### config.mk
export PLATFORM = ihp-sg13g2
export DESIGN_NAME = seg_adder_scan
export DESIGN_NICKNAME = d
export VERILOG_FILES = /design/src/rtl/seg_pkg.sv /design/src/rtl/bin2bcd_seq.sv /design/src/rtl/seg_adder_scan.sv
export SDC_FILE = /design/constraint.sdc
export NUM_CORES = 1
export LEC_CHECK = 0
export BUFFER_PORTS_ARGS = -buffer_cell sg13g2_buf_2
export CAP_MARGIN = 25
export CELL_PAD_IN_SITES_DETAIL_PLACEMENT = 1
export CELL_PAD_IN_SITES_GLOBAL_PLACEMENT = 2
export CORE_ASPECT_RATIO = 1.75
export CORE_UTILIZATION = 35
export CTS_CLUSTER_DIAMETER = 80
export DETAILED_ROUTE_END_ITERATION = 16
export PLACE_DENSITY = 0.75
export RECOVER_POWER = 50
export SLEW_MARGIN = 30
export SYNTH_ARGS = -nofsm -noshare
export SYNTH_HDL_FRONTEND = slang
export SYNTH_SLANG_ARGS = --single-unit
export TNS_END_PERCENT = 10
### constraint.sdc
create_clock -name clk -period 1.2 [get_ports clk]
set_input_delay 0.24 -clock clk [delete_from_list [all_inputs] [get_ports clk]]
set_output_delay 0.24 -clock clk [all_outputs]
set_load 0.01 [all_outputs]
### src/rtl/seg_pkg.sv
// Shared types and constants for the seven-segment adder display path.
//
// Contents:
//   state_t / ST_*  - controller states (IDLE, CONV, DONE)
//   bcd_t           - one BCD digit (4 bits)
//   SEG_TABLE       - digit-to-segment patterns, bit0 = a ... bit6 = g, active-high
//   SEG_BLANK       - all segments off
//   seg_encode()    - table lookup; non-decimal codes map to blank
//   pow10()         - elaboration-time helper for sizing checks
package seg_pkg;

    typedef logic [1:0] state_t;
    localparam state_t ST_IDLE = 2'd0;
    localparam state_t ST_CONV = 2'd1;
    localparam state_t ST_DONE = 2'd2;

    typedef logic [3:0] bcd_t;

    localparam logic [6:0] SEG_BLANK = 7'b0000000;

    localparam logic [6:0] SEG_TABLE [10] = '{
        7'b0111111, 7'b0000110, 7'b1011011, 7'b1001111, 7'b1100110,
        7'b1101101, 7'b1111101, 7'b0000111, 7'b1111111, 7'b1101111
    };

    function automatic logic [6:0] seg_encode(input bcd_t d);
        logic [6:0] code;
        code = SEG_BLANK;
        if (d <= 4'd9) begin
            code = SEG_TABLE[d];
        end
        return code;
    endfunction

    function automatic logic [63:0] pow10(input int n);
        logic [63:0] r;
        r = 64'd1;
        for (int i = 0; i < n; i++) begin
            r = r * 64'd10;
        end
        return r;
    endfunction

endpackage

### src/rtl/bin2bcd_seq.sv
// Iterative double-dabble binary-to-BCD converter, one iteration per cycle.
//
// Ports:
//   clk, rst  - clock, synchronous active-high reset
//   start     - load bin and begin conversion (ignored while busy)
//   bin       - BIN_W-bit unsigned input
//   busy      - conversion in progress
//   done      - one-cycle pulse when bcd holds the finished result
//   bcd       - NUM_DIGITS packed BCD digits, digit 0 in bits [3:0]
//
// A conversion takes exactly BIN_W iterations; done rises on the edge that
// performs the last one.
module bin2bcd_seq
    import seg_pkg::*;
#(
    parameter int BIN_W      = 9,
    parameter int NUM_DIGITS = 3
) (
    input  logic                    clk,
    input  logic                    rst,
    input  logic                    start,
    input  logic [BIN_W-1:0]        bin,
    output logic                    busy,
    output logic                    done,
    output logic [4*NUM_DIGITS-1:0] bcd
);

    localparam int BCD_W  = 4 * NUM_DIGITS;
    localparam int ITER_W = (BIN_W > 1) ? $clog2(BIN_W) : 1;

    logic [BIN_W-1:0]       bin_reg;
    logic [BCD_W-1:0]       bcd_reg;
    logic [ITER_W-1:0]      iter_reg;
    logic                   busy_reg;
    logic                   done_reg;
    logic [BCD_W-1:0]       bcd_adj;
    logic [BCD_W+BIN_W-1:0] shifted;

    // Add 3 to every digit that is 5 or more before the shift doubles it.
    genvar gi;
    generate
        for (gi = 0; gi < NUM_DIGITS; gi++) begin : g_adj
            bcd_t dig;
            assign dig = bcd_reg[gi*4 +: 4];
            assign bcd_adj[gi*4 +: 4] = (dig >= 4'd5) ? dig + 4'd3 : dig;
        end
    endgenerate

    assign shifted = {bcd_adj, bin_reg} << 1;

    always_ff @(posedge clk) begin
        if (rst) begin
            bin_reg  <= '0;
            bcd_reg  <= '0;
            iter_reg <= '0;
            busy_reg <= 1'b0;
            done_reg <= 1'b0;
        end else begin
            done_reg <= 1'b0;
            if (start && !busy_reg) begin
                bin_reg  <= bin;
                bcd_reg  <= '0;
                iter_reg <= '0;
                busy_reg <= 1'b1;
            end else if (busy_reg) begin
                bcd_reg  <= shifted[BCD_W+BIN_W-1:BIN_W];
                bin_reg  <= shifted[BIN_W-1:0];
                iter_reg <= iter_reg + ITER_W'(1);
                if (iter_reg == ITER_W'(BIN_W - 1)) begin
                    busy_reg <= 1'b0;
                    done_reg <= 1'b1;
                end
            end
        end
    end

    assign busy = busy_reg;
    assign done = done_reg;
    assign bcd  = bcd_reg;

endmodule

### src/rtl/seg_adder_scan.sv
// Registered, handshaked adder driving a time-multiplexed seven-segment display.
//
// Ports:
//   clk, rst        - clock, synchronous active-high reset
//   in_valid/ready  - operand handshake; a transfer happens when both are high
//   a, b            - unsigned DATA_WIDTH-bit operands
//   done            - one-cycle pulse when a new result is loaded for display
//   led_carry       - bit DATA_WIDTH of the latest sum
//   seg             - segment pattern of the scanned digit (bit0 = a)
//   an              - one-hot digit enable, bit0 = least-significant digit
//
// Optional feature macro SEG_BLANK_LZ_EN: when defined, digits above the most
// significant non-zero digit are blanked (digit 0 always shown).
module seg_adder_scan
    import seg_pkg::*;
#(
    parameter int DATA_WIDTH = 8,
    parameter int SEG_WIDTH  = 7,
    parameter int NUM_DIGITS = 3,
    parameter int SCAN_DIV   = 1000
) (
    input  logic                  clk,
    input  logic                  rst,
    input  logic                  in_valid,
    output logic                  in_ready,
    input  logic [DATA_WIDTH-1:0] a,
    input  logic [DATA_WIDTH-1:0] b,
    output logic                  done,
    output logic                  led_carry,
    output logic [SEG_WIDTH-1:0]  seg,
    output logic [NUM_DIGITS-1:0] an
);

    localparam int SUM_W = DATA_WIDTH + 1;
    localparam int BCD_W = 4 * NUM_DIGITS;
    localparam int CNT_W = (SCAN_DIV > 1) ? $clog2(SCAN_DIV) : 1;
    localparam int IDX_W = (NUM_DIGITS > 1) ? $clog2(NUM_DIGITS) : 1;

    generate
        if (pow10(NUM_DIGITS) <= ((64'd1 << SUM_W) - 64'd1)) begin : g_bad_digits
            $error("NUM_DIGITS too small for the largest sum");
        end
        if (SCAN_DIV < 1) begin : g_bad_div
            $error("SCAN_DIV must be at least 1");
        end
    endgenerate

    // ---------------- adder and controller ----------------
    logic [SUM_W-1:0] sum;
    logic             accept;
    state_t           state_reg;
    logic             carry_pend_reg;
    logic             led_carry_reg;
    logic [BCD_W-1:0] disp_reg;
    logic             conv_busy;
    logic             conv_done;
    logic [BCD_W-1:0] conv_bcd;

    assign sum      = SUM_W'(a) + SUM_W'(b);
    assign in_ready = (state_reg != ST_CONV);
    assign accept   = in_valid && in_ready;
    assign done     = (state_reg == ST_DONE);

    bin2bcd_seq #(
        .BIN_W      (SUM_W),
        .NUM_DIGITS (NUM_DIGITS)
    ) u_bin2bcd (
        .clk   (clk),
        .rst   (rst),
        .start (accept),
        .bin   (sum),
        .busy  (conv_busy),
        .done  (conv_done),
        .bcd   (conv_bcd)
    );

    always_ff @(posedge clk) begin
        if (rst) begin
            state_reg      <= ST_IDLE;
            carry_pend_reg <= 1'b0;
            led_carry_reg  <= 1'b0;
            disp_reg       <= '0;
        end else begin
            case (state_reg)
                ST_IDLE: begin
                    if (accept) begin
                        carry_pend_reg <= sum[SUM_W-1];
                        state_reg      <= ST_CONV;
                    end
                end
                ST_CONV: begin
                    if (conv_done && !conv_busy) begin
                        disp_reg      <= conv_bcd;
                        led_carry_reg <= carry_pend_reg;
                        state_reg     <= ST_DONE;
                    end
                end
                ST_DONE: begin
                    if (accept) begin
                        carry_pend_reg <= sum[SUM_W-1];
                        state_reg      <= ST_CONV;
                    end else begin
                        state_reg <= ST_IDLE;
                    end
                end
                default: state_reg <= ST_IDLE;
            endcase
        end
    end

    assign led_carry = led_carry_reg;

    // ---------------- per-digit segment codes ----------------
    logic [6:0] digit_code [NUM_DIGITS];

`ifdef SEG_BLANK_LZ_EN
    // zero_from[i]: digits i..NUM_DIGITS-1 are all zero.
    logic [NUM_DIGITS:1] zero_from;
    assign zero_from[NUM_DIGITS] = 1'b1;
`endif

    genvar gi;
    generate
        for (gi = 0; gi < NUM_DIGITS; gi++) begin : g_digit
            bcd_t dig;
            assign dig = disp_reg[gi*4 +: 4];
`ifdef SEG_BLANK_LZ_EN
            if (gi == 0) begin : g_lsd
                assign digit_code[gi] = seg_encode(dig);
            end else begin : g_upper
                if (gi < NUM_DIGITS) begin : g_zero
                    assign zero_from[gi] = (dig == 4'd0) && zero_from[gi+1];
                end
                assign digit_code[gi] = zero_from[gi] ? SEG_BLANK : seg_encode(dig);
            end
`else
            assign digit_code[gi] = seg_encode(dig);
`endif
        end
    endgenerate

    // ---------------- scan engine ----------------
    logic [CNT_W-1:0]      scan_cnt_reg;
    logic [IDX_W-1:0]      idx_reg;
    logic [IDX_W-1:0]      idx_next;
    logic                  scan_wrap;
    logic [SEG_WIDTH-1:0]  seg_reg;
    logic [NUM_DIGITS-1:0] an_reg;

    assign scan_wrap = (scan_cnt_reg == CNT_W'(SCAN_DIV - 1));

    always_comb begin
        idx_next = idx_reg;
        if (scan_wrap) begin
            idx_next = (idx_reg == IDX_W'(NUM_DIGITS - 1)) ? '0 : idx_reg + IDX_W'(1);
        end
    end

    // seg and an are both computed from idx_next so they switch together.
    always_ff @(posedge clk) begin
        if (rst) begin
            scan_cnt_reg <= '0;
            idx_reg      <= '0;
            an_reg       <= NUM_DIGITS'(1);
            seg_reg      <= SEG_WIDTH'(SEG_TABLE[0]);
        end else begin
            scan_cnt_reg <= scan_wrap ? '0 : scan_cnt_reg + CNT_W'(1);
            idx_reg      <= idx_next;
            an_reg       <= NUM_DIGITS'(1) << idx_next;
            seg_reg      <= SEG_WIDTH'(digit_code[idx_next]);
        end
    end

    assign seg = seg_reg;
    assign an  = an_reg;

endmodule

==> results of run 1 <==
==> final cells by class <==
cell class | instances | area, um^2 | share of cell area (%)
Multi-Input combinational cell | 354 | 3450 | 38.2
Sequential cell | 65 | 3190 | 35.3
Timing Repair Buffer | 114 | 960 | 10.6
Clock buffer | 17 | 749 | 8.29
Tie cell | 65 | 472 | 5.22
Inverter | 25 | 136 | 1.51
Clock inverter | 15 | 81.6 | 0.903
==> logic make-up after synthesis <==
family,share of synthesized area (%)
AO/OA/AOI/OAI,17.9
other,0.102
multiplexers,2.04
flip-flops,44.7
XOR/XNOR,6.52
AND/OR/NAND/NOR,21.5
buffers and inverters,7.21
==> metrics by stage <==
step / instances / power [mW]
after floorplan: 556 / 3.26
after global placement: 618 / 3.36
after detailed placement: 618 / 3.37
after CTS: 654 / 6.25
after global routing: 655 / 6.40
final: 655 / 6.19
==> critical path, cell delays in order, from the launching register on <==
cell      delay, ns
dfrbpq_2       0.18
and3_1         0.13
buf_1          0.08
and4_1         0.18
nand3b_1       0.17
a22oi_1        0.11
buf_2          0.12
a21oi_1        0.09
o21ai_1        0.05
==> repair_timing <==
item,4_1_cts,5_1_grt
gates resized for setup,7,12
setup buffers,4,1
setup endpoints to repair,9,12
hold buffers,0,0
hold endpoints to repair,0,0
pin swaps,3,9
==> power breakdown <==
group          internal [mW]  switching (mW)  total, mW
clock                   2.03           0.810       2.84
combinational          0.133           0.207      0.339
sequential              2.98          0.0284       3.01
total                   5.14            1.05       6.19
==> layer usage <==
metal	share of wire, %	up-vias	track usage, %
Metal3	31	20	7.18
Metal5	0	-	0
Metal2	67	1501	18.0
Metal1	-	1958	-
Metal4	1.2	0	0.124
==> layout by cell type, fill, tap and decap left out, types with 4 or more instances in the layout <==
cell type | synthesis | routed
buf_1 | 41 | 84
tiehi | 1 | 65
dfrbpq_1 | 65 | 62
nand2_1 | 58 | 54
o21ai_1 | 51 | 51
nor2_1 | 50 | 49
a21oi_1 | 48 | 48
inv_1 | 25 | 40
buf_2 | 3 | 24
xnor2_1 | 17 | 17
nand3_1 | 16 | 16
buf_16 | 0 | 16
a22oi_1 | 15 | 15
xor2_1 | 15 | 15
nor3_1 | 11 | 10
and2_1 | 10 | 9
or2_1 | 9 | 9
a21o_1 | 8 | 8
a221oi_1 | 8 | 8
mux2_1 | 8 | 8
nor2b_1 | 8 | 7
buf_8 | 1 | 6
nand2b_1 | 5 | 5
and3_1 | 4 | 4
nand2_2 | 0 | 4
or3_1 | 4 | 4
==> worst paths after layout <==
path / to / slack, ns / cells past startpoint / from
max reg2reg: seg[3] / -0.05 / 8 / scan_cnt_reg[0]
min reg2reg: led_carry / 0.30 / 2 / led_carry
max: seg[3] / -0.05 / 8 / scan_cnt_reg[0]
min: state_reg[0] / 0.24 / 4 / in_valid
==> out/qor.csv, run 1 <==
metric,value,unit
status,"finished, violations left",
violations,"fanout limit, setup timing",
syn_area,7130,um^2
cts_buffers,17,
netlist_top_cells_area,"dfrbpq_1 45%, o21ai_1 6.5%, a21oi_1 6.1%",
grt_start_max_net_pins,17,
ys_types,30,
antenna_left,0,
tns,-0.283,ns
num_vias,3479,
drt-initial-drc-count,149,
synth_ff_type,dfrbpq_1,
synth_warnings,1,
whs,0.236,ns
nFillCells,1431,
fin_crit_sh,104,%
cts_root_buf,buf_8,
area_growth,26.9,%
drive_above_1_share,8.85,%
grt_pass1_vias,3647,
setup_violations,9,
maxCapViolations,0,
syn_inst,492,
tap-cell-count,0,
post-place-ws,-0.101,ns
start_util,35.8,%
wl_metal4,162,um
min_path_type,in -> reg,
final_nets,661,
cp.arrival,1.41,ns
clk_latency,0.29,ns
wirelength,13600,um
fp.dieW,143,um
ys_seq_area_share,44.7,%
tritoncts,done,
cts.path.max_buffers,2,
cellLeakagePower,662,nW
tightestPinTransition,0.275,ns
dpl.hpwl,10800,um
final_area,9040,um^2
wire_per_inst,20.8,um
hold_violations,0,
fmax,801,MHz
synth-seq-cells,65,
io_pins,32,
critPathKind,reg -> reg,
cts_sinks,65,
p_per_area,685,nW/um^2
finalWorstSetupSlack,-0.0480,ns
dieArea,32000,um^2
synthMostInstantiatedCell,dfrbpq_1,
maxSlewHeadroom,89.1,%
core-area,19900,um^2
grt_pass1_wl,22400,um
gp_congestion,0.500,
gr-total-overflow,0,
antenna_cells,0,
port_buffers,31,
netlist_top_cells_count,"65 x dfrbpq_1, 58 x nand2_1, 51 x o21ai_1",
crit_required,1.36,ns
drv_slew,0,
wl_metal3,4260,um
netlist.area_leader.share,44.7,%
drv_fanout,1,
synth.avg_cell_area,14.5,um^2
final_core_util,45.4,%
die_height,224,um
cts_max_level,4,
grt_usage,6.08,%
vdd_drop_max,9.05,mV
antenna_found_initial,0,
cp-end-kind,register,
critPathLaunchType,register,
num_rows,49,
drt-metal2-wl,9180,um
drcViolationCount,0,
clock_skew,0.00410,ns
min_period,1.25,ns
path_clk_slew,0.03,ns
first_pass_iters,4,
path_max_fanout,4,
place_area,8100,um^2
routed_via_density,5.31,
rsz0062_at_grt,true,
yosysTopAreaCell,dfrbpq_1,
Power figures use the tool's default switching activity.
==> run 2, diff against run 1 <==
RECOVER_POWER = 100   (was 50)
==> out/qor.csv, run 2 (synthesized netlist as in run 1, its figures left out) <==
metric,value,unit
status,"finished, violations left",
violations,"fanout limit, setup timing",
cts_max_level,4,
io_pins,32,
final_nets,661,
cts_buffers,17,
r2r-start,scan_cnt_reg[0],
critPathTopFamily,simple AND/OR/NAND/NOR gates,
vdd_drop_max,9.05,mV
rrSetupSlack,-0.05,ns
cts_root_buf,buf_8,
port_buffers,31,
holdPathStages,4,
min_to,state_reg[0],
layout_common_cells,"85 x buf_1, 65 x tiehi, 62 x dfrbpq_1",
grt_start_max_net_pins,17,
maxCapViolations,0,
crit_buf_inv,2,
start_util,35.8,%
whs,0.236,ns
min_path_type,in -> reg,
path_max_fanout,4,
grt_pass1_vias,3647,
cts.path.max_buffers,2,
power,6.19,mW
wire_per_inst,20.8,um
tightestPinTransition,0.274,ns
critPathKind,reg -> reg,
nFillCells,1430,
antenna_cells,0,
wirelength,13600,um
hold_buffers,0,
r2r_end,seg[3],
slowest_stage,dfrbpq_2,
drcViolationCount,0,
maxSlewHeadroom,89.1,%
grt_pass1_wl,22400,um
num_vias,3477,
drv_slew,0,
antenna_found_initial,0,
crit_required,1.36,ns
fp.dieW,143,um
gr-total-overflow,0,
clk_latency,0.29,ns
cellLeakagePower,662,nW
dpl.hpwl,10800,um
tritoncts,done,
dieArea,32000,um^2
finalWorstSetupSlack,-0.0480,ns
rr_worst_depth,8,
drive_above_1_share,8.70,%
p_per_area,685,nW/um^2
drv_fanout,1,
die_height,224,um
min_period,1.25,ns
drt-initial-drc-count,146,
cp.arrival,1.41,ns
cp-end-kind,register,
fmax,801,MHz
min_from,in_valid,
layout_commonest_cell,buf_1,
path_clk_slew,0.03,ns
fin_crit_sh,104,%
crit_chain,and3_1 -> buf_1 -> and4_1 -> nand3b_1 -> a22oi_1 -> buf_2 -> a21oi_1 -> o21ai_1,
core-area,19900,um^2
rsz0062_at_grt,true,
setup_violations,9,
path_depth,8,
area_growth,26.8,%
gp_congestion,0.500,
num_rows,49,
tap-cell-count,0,
hold_violations,0,
critPathLaunchType,register,
antenna_left,0,
grt_usage,6.08,%
first_pass_iters,4,
cts_sinks,65,
clock_skew,0.00410,ns
routed_via_density,5.31,
slowest_delay,0.18,ns
[run 2: cell types whose count changed in the layout (fill, tap and decap cells not counted)]
cell / before / now
buf_1: 84 / 85
buf_2: 24 / 23
[run 2: routing by layer]
layer   wire (um)  track usage, %  up-vias
Metal3       4260            7.18       20
Metal2       9180            18.0     1499
Metal5          0               0        -
Metal1          -               -     1958
Metal4        162           0.124        0
[run 2: final cells by class]
| cell class | count | area (um^2) | area share, % |
|---|---|---|---|
| Clock buffer | 17 | 749 | 8.29 |
| Tie cell | 65 | 472 | 5.22 |
| Timing Repair Buffer | 114 | 958 | 10.6 |
| Clock inverter | 15 | 81.6 | 0.903 |
| Multi-Input combinational cell | 354 | 3450 | 38.2 |
| Inverter | 25 | 136 | 1.51 |
| Sequential cell | 65 | 3190 | 35.3 |
[run 2: through the flow]
stage / TNS (ns) / worst slack, ns / area (um^2) / util [%] / std cells
after floorplan: -0.186 / -0.0426 / 7600 / - / 556
after global placement: -0.545 / -0.0770 / 8100 / 40.7 / 618
after detailed placement: -0.841 / -0.101 / 8100 / 40.7 / 618
after CTS: -0.0805 / -0.0195 / 8990 / 45.1 / 654
after global routing: -1.15 / -0.150 / 9040 / 45.4 / 655
final: -0.283 / -0.0480 / 9040 / 45.4 / 655
[run 2: power breakdown]
group          switching, mW  internal (mW)
logic                  0.207          0.132
registers             0.0284           2.98
clock network          0.810           2.03
total                   1.05           5.14
[run 2: how the worst max path moves through the flow]
| stage | end | start | slack [ns] |
|---|---|---|---|
| global route | seg[6] | scan_cnt_reg[7] | -0.15 |
| finish | seg[3] | scan_cnt_reg[0] | -0.05 |
| detailed placement | seg[3] | scan_cnt_reg[6] | -0.10 |
| floorplan | seg[6] | scan_cnt_reg[0] | -0.04 |
| global placement | seg[6] | scan_cnt_reg[6] | -0.08 |
| CTS | seg[3] | scan_cnt_reg[1] | -0.02 |
[run 2: worst min-delay path: cells and delay by family]
family          cells  cell delay (ns)
simple gates        2             0.13
buf+inv             1             0.07
compound gates      1             0.05
[run 2: repair_timing]
action | 4_1_cts | 5_1_grt
pin swaps | 3 | 9
setup buffers | 4 | 1
gates resized for setup | 7 | 12
setup endpoints to repair | 9 | 12
==> run 3, diff against run 2 <==
ABC_AREA = 1   (was unset)
==> out/qor.csv, run 3 <==
metric,value,unit
cts_root_buf,buf_8,
routed_via_density,5.10,
rsz0062_at_grt,true,
grt.metal3_usage,6.94,%
hold_buffers,0,
drv_slew,0,
grt_usage,6.36,%
wire_per_inst,21.1,um
fp.dieW,135,um
synth_ff_type,dfrbpq_1,
crit_required,1.36,ns
grt_use_metal2,19.6,%
cts_sinks,65,
p_per_area,739,nW/um^2
fin_crit_sh,115,%
die_height,211,um
maxCapViolations,0,
path_max_fanout,4,
ys_types,30,
wirelength,12600,um
synth-seq-cells,65,
syn_inst,407,
cp.arrival,1.54,ns
antenna_left,0,
final_core_util,48.0,%
netlist_top_cells_count,"66 x a21oi_1, 65 x dfrbpq_1, 43 x o21ai_1",
ys_seq_area_share,51.5,%
cellLeakagePower,548,nW
layout_commonest_cell,buf_1,
grt_pass1_wl,20000,um
num_vias,3043,
critPathKind,reg -> reg,
layout_common_cells,"78 x buf_1, 65 x tiehi, 62 x a21oi_1",
dpl.hpwl,10000,um
netlist_top_cells_area,"dfrbpq_1 52%, a21oi_1 9.7%, o21ai_1 6.3%",
drive_above_1_share,16.8,%
drt-initial-drc-count,132,
gr-total-overflow,0,
cts_max_level,4,
antenna_found_initial,0,
path_clk_slew,0.03,ns
min_period,1.38,ns
cts.path.max_buffers,2,
syn_area,6180,um^2
synthMostInstantiatedCell,a21oi_1,
place_area,7360,um^2
drcViolationCount,0,
setup_violations,10,
clk_latency,0.30,ns
synth_warnings,1,
first_pass_iters,4,
grt_start_max_net_pins,17,
final_area,8340,um^2
violations,"fanout limit, setup timing",
final_nets,603,
tap-cell-count,0,
area_growth,34.9,%
drv_fanout,1,
synth.avg_cell_area,15.2,um^2
finalWorstSetupSlack,-0.178,ns
num_rows,46,
port_buffers,31,
dieArea,28600,um^2
min_path_type,in -> reg,
tritoncts,done,
tns,-1.26,ns
start_util,35.6,%
tightestPinTransition,0.261,ns
hold_violations,0,
antenna_cells,0,
netlist.area_leader.share,51.5,%
io_pins,32,
cp-end-kind,register,
gr-usage-metal4,0.142,%
power,6.17,mW
fmax,725,MHz
maxSlewHeadroom,89.6,%
core-area,17400,um^2
yosysTopAreaCell,dfrbpq_1,
grt_pass1_vias,3125,
cts_buffers,17,
vdd_drop_max,5.41,mV
status,"finished, violations left",
gp_congestion,0.489,
critPathLaunchType,register,
clock_skew,0.00777,ns
top_usage_layer,Metal2,
==> run 3: layout make-up <==
class	count	area, um^2
Clock buffer	17	749
Sequential cell	65	3200
Tie cell	65	472
Fill cell	1256	9020
Timing Repair Buffer	106	869
Clock inverter	15	81.6
Inverter	47	274
Multi-Input combinational cell	282	2700
==> run 3: repair_timing <==
action | in CTS | in global routing
pin swaps | 3 | 4
cloned | 0 | 0
setup buffers | 2 | 3
endpoints found under the setup margin | 14 | 15
resized for setup | 20 | 13
hold endpoints to repair | 0 | 0
==> run 3: final timing paths <==
check	startpoint	to	slack, ns	cells past startpoint
max	scan_cnt_reg[7]	seg[5]	-0.18	11
max reg2reg	scan_cnt_reg[7]	seg[5]	-0.18	11
min reg2reg	led_carry	led_carry	0.28	2
min	in_valid	state_reg[0]	0.19	3
==> run 3: kinds of logic (layout without fill, tap and decap cells) <==
logic type | after synthesis | after routing | synth area share (%)
xor+xnor | 12 | 12 | 2.82
flops | 65 | 65 | 51.5
other cells | 1 | 65 | 0.117
simple gates | 141 | 141 | 19.9
compound gates | 129 | 129 | 19.9
buf+inv | 59 | 185 | 5.81
==> run 3: through the flow <==
step | setup WS, ns | hold WS, ns | std cells
6_report | -0.178 | 0.190 | 597
5_1_grt | -0.330 | 0.212 | 597
4_1_cts | -0.151 | 0.174 | 594
3_5_place_dp | -0.159 | 0.286 | 560
3_3_place_gp | -0.115 | 0.283 | 560
2_1_floorplan | -0.00720 | 0.258 | 471
==> run 3: layer usage <==
metal | vias up | routed length [um] | share of wire [%]
Metal1 | 1737 | - | -
Metal2 | 1277 | 8670 | 69
Metal3 | 29 | 3650 | 29
Metal4 | 0 | 271 | 2.2
Metal5 | - | 0 | 0
==> run 3: worst max-delay path, stage by stage (launching register included) <==
cell,delay (ns)
dfrbpq_2,0.19
nand2_2,0.05
nor4_2,0.20
nand2_2,0.11
xor2_1,0.12
nor2_2,0.16
inv_4,0.06
buf_1,0.08
a21oi_2,0.07
nand2b_1,0.08
o21ai_1,0.05
a22oi_1,0.07
==> run 3: power breakdown <==
part           internal (mW)  total [mW]  switching (mW)
combinational          0.110       0.300           0.191
sequential              2.98        3.02          0.0317
clock                   2.03        2.85           0.821
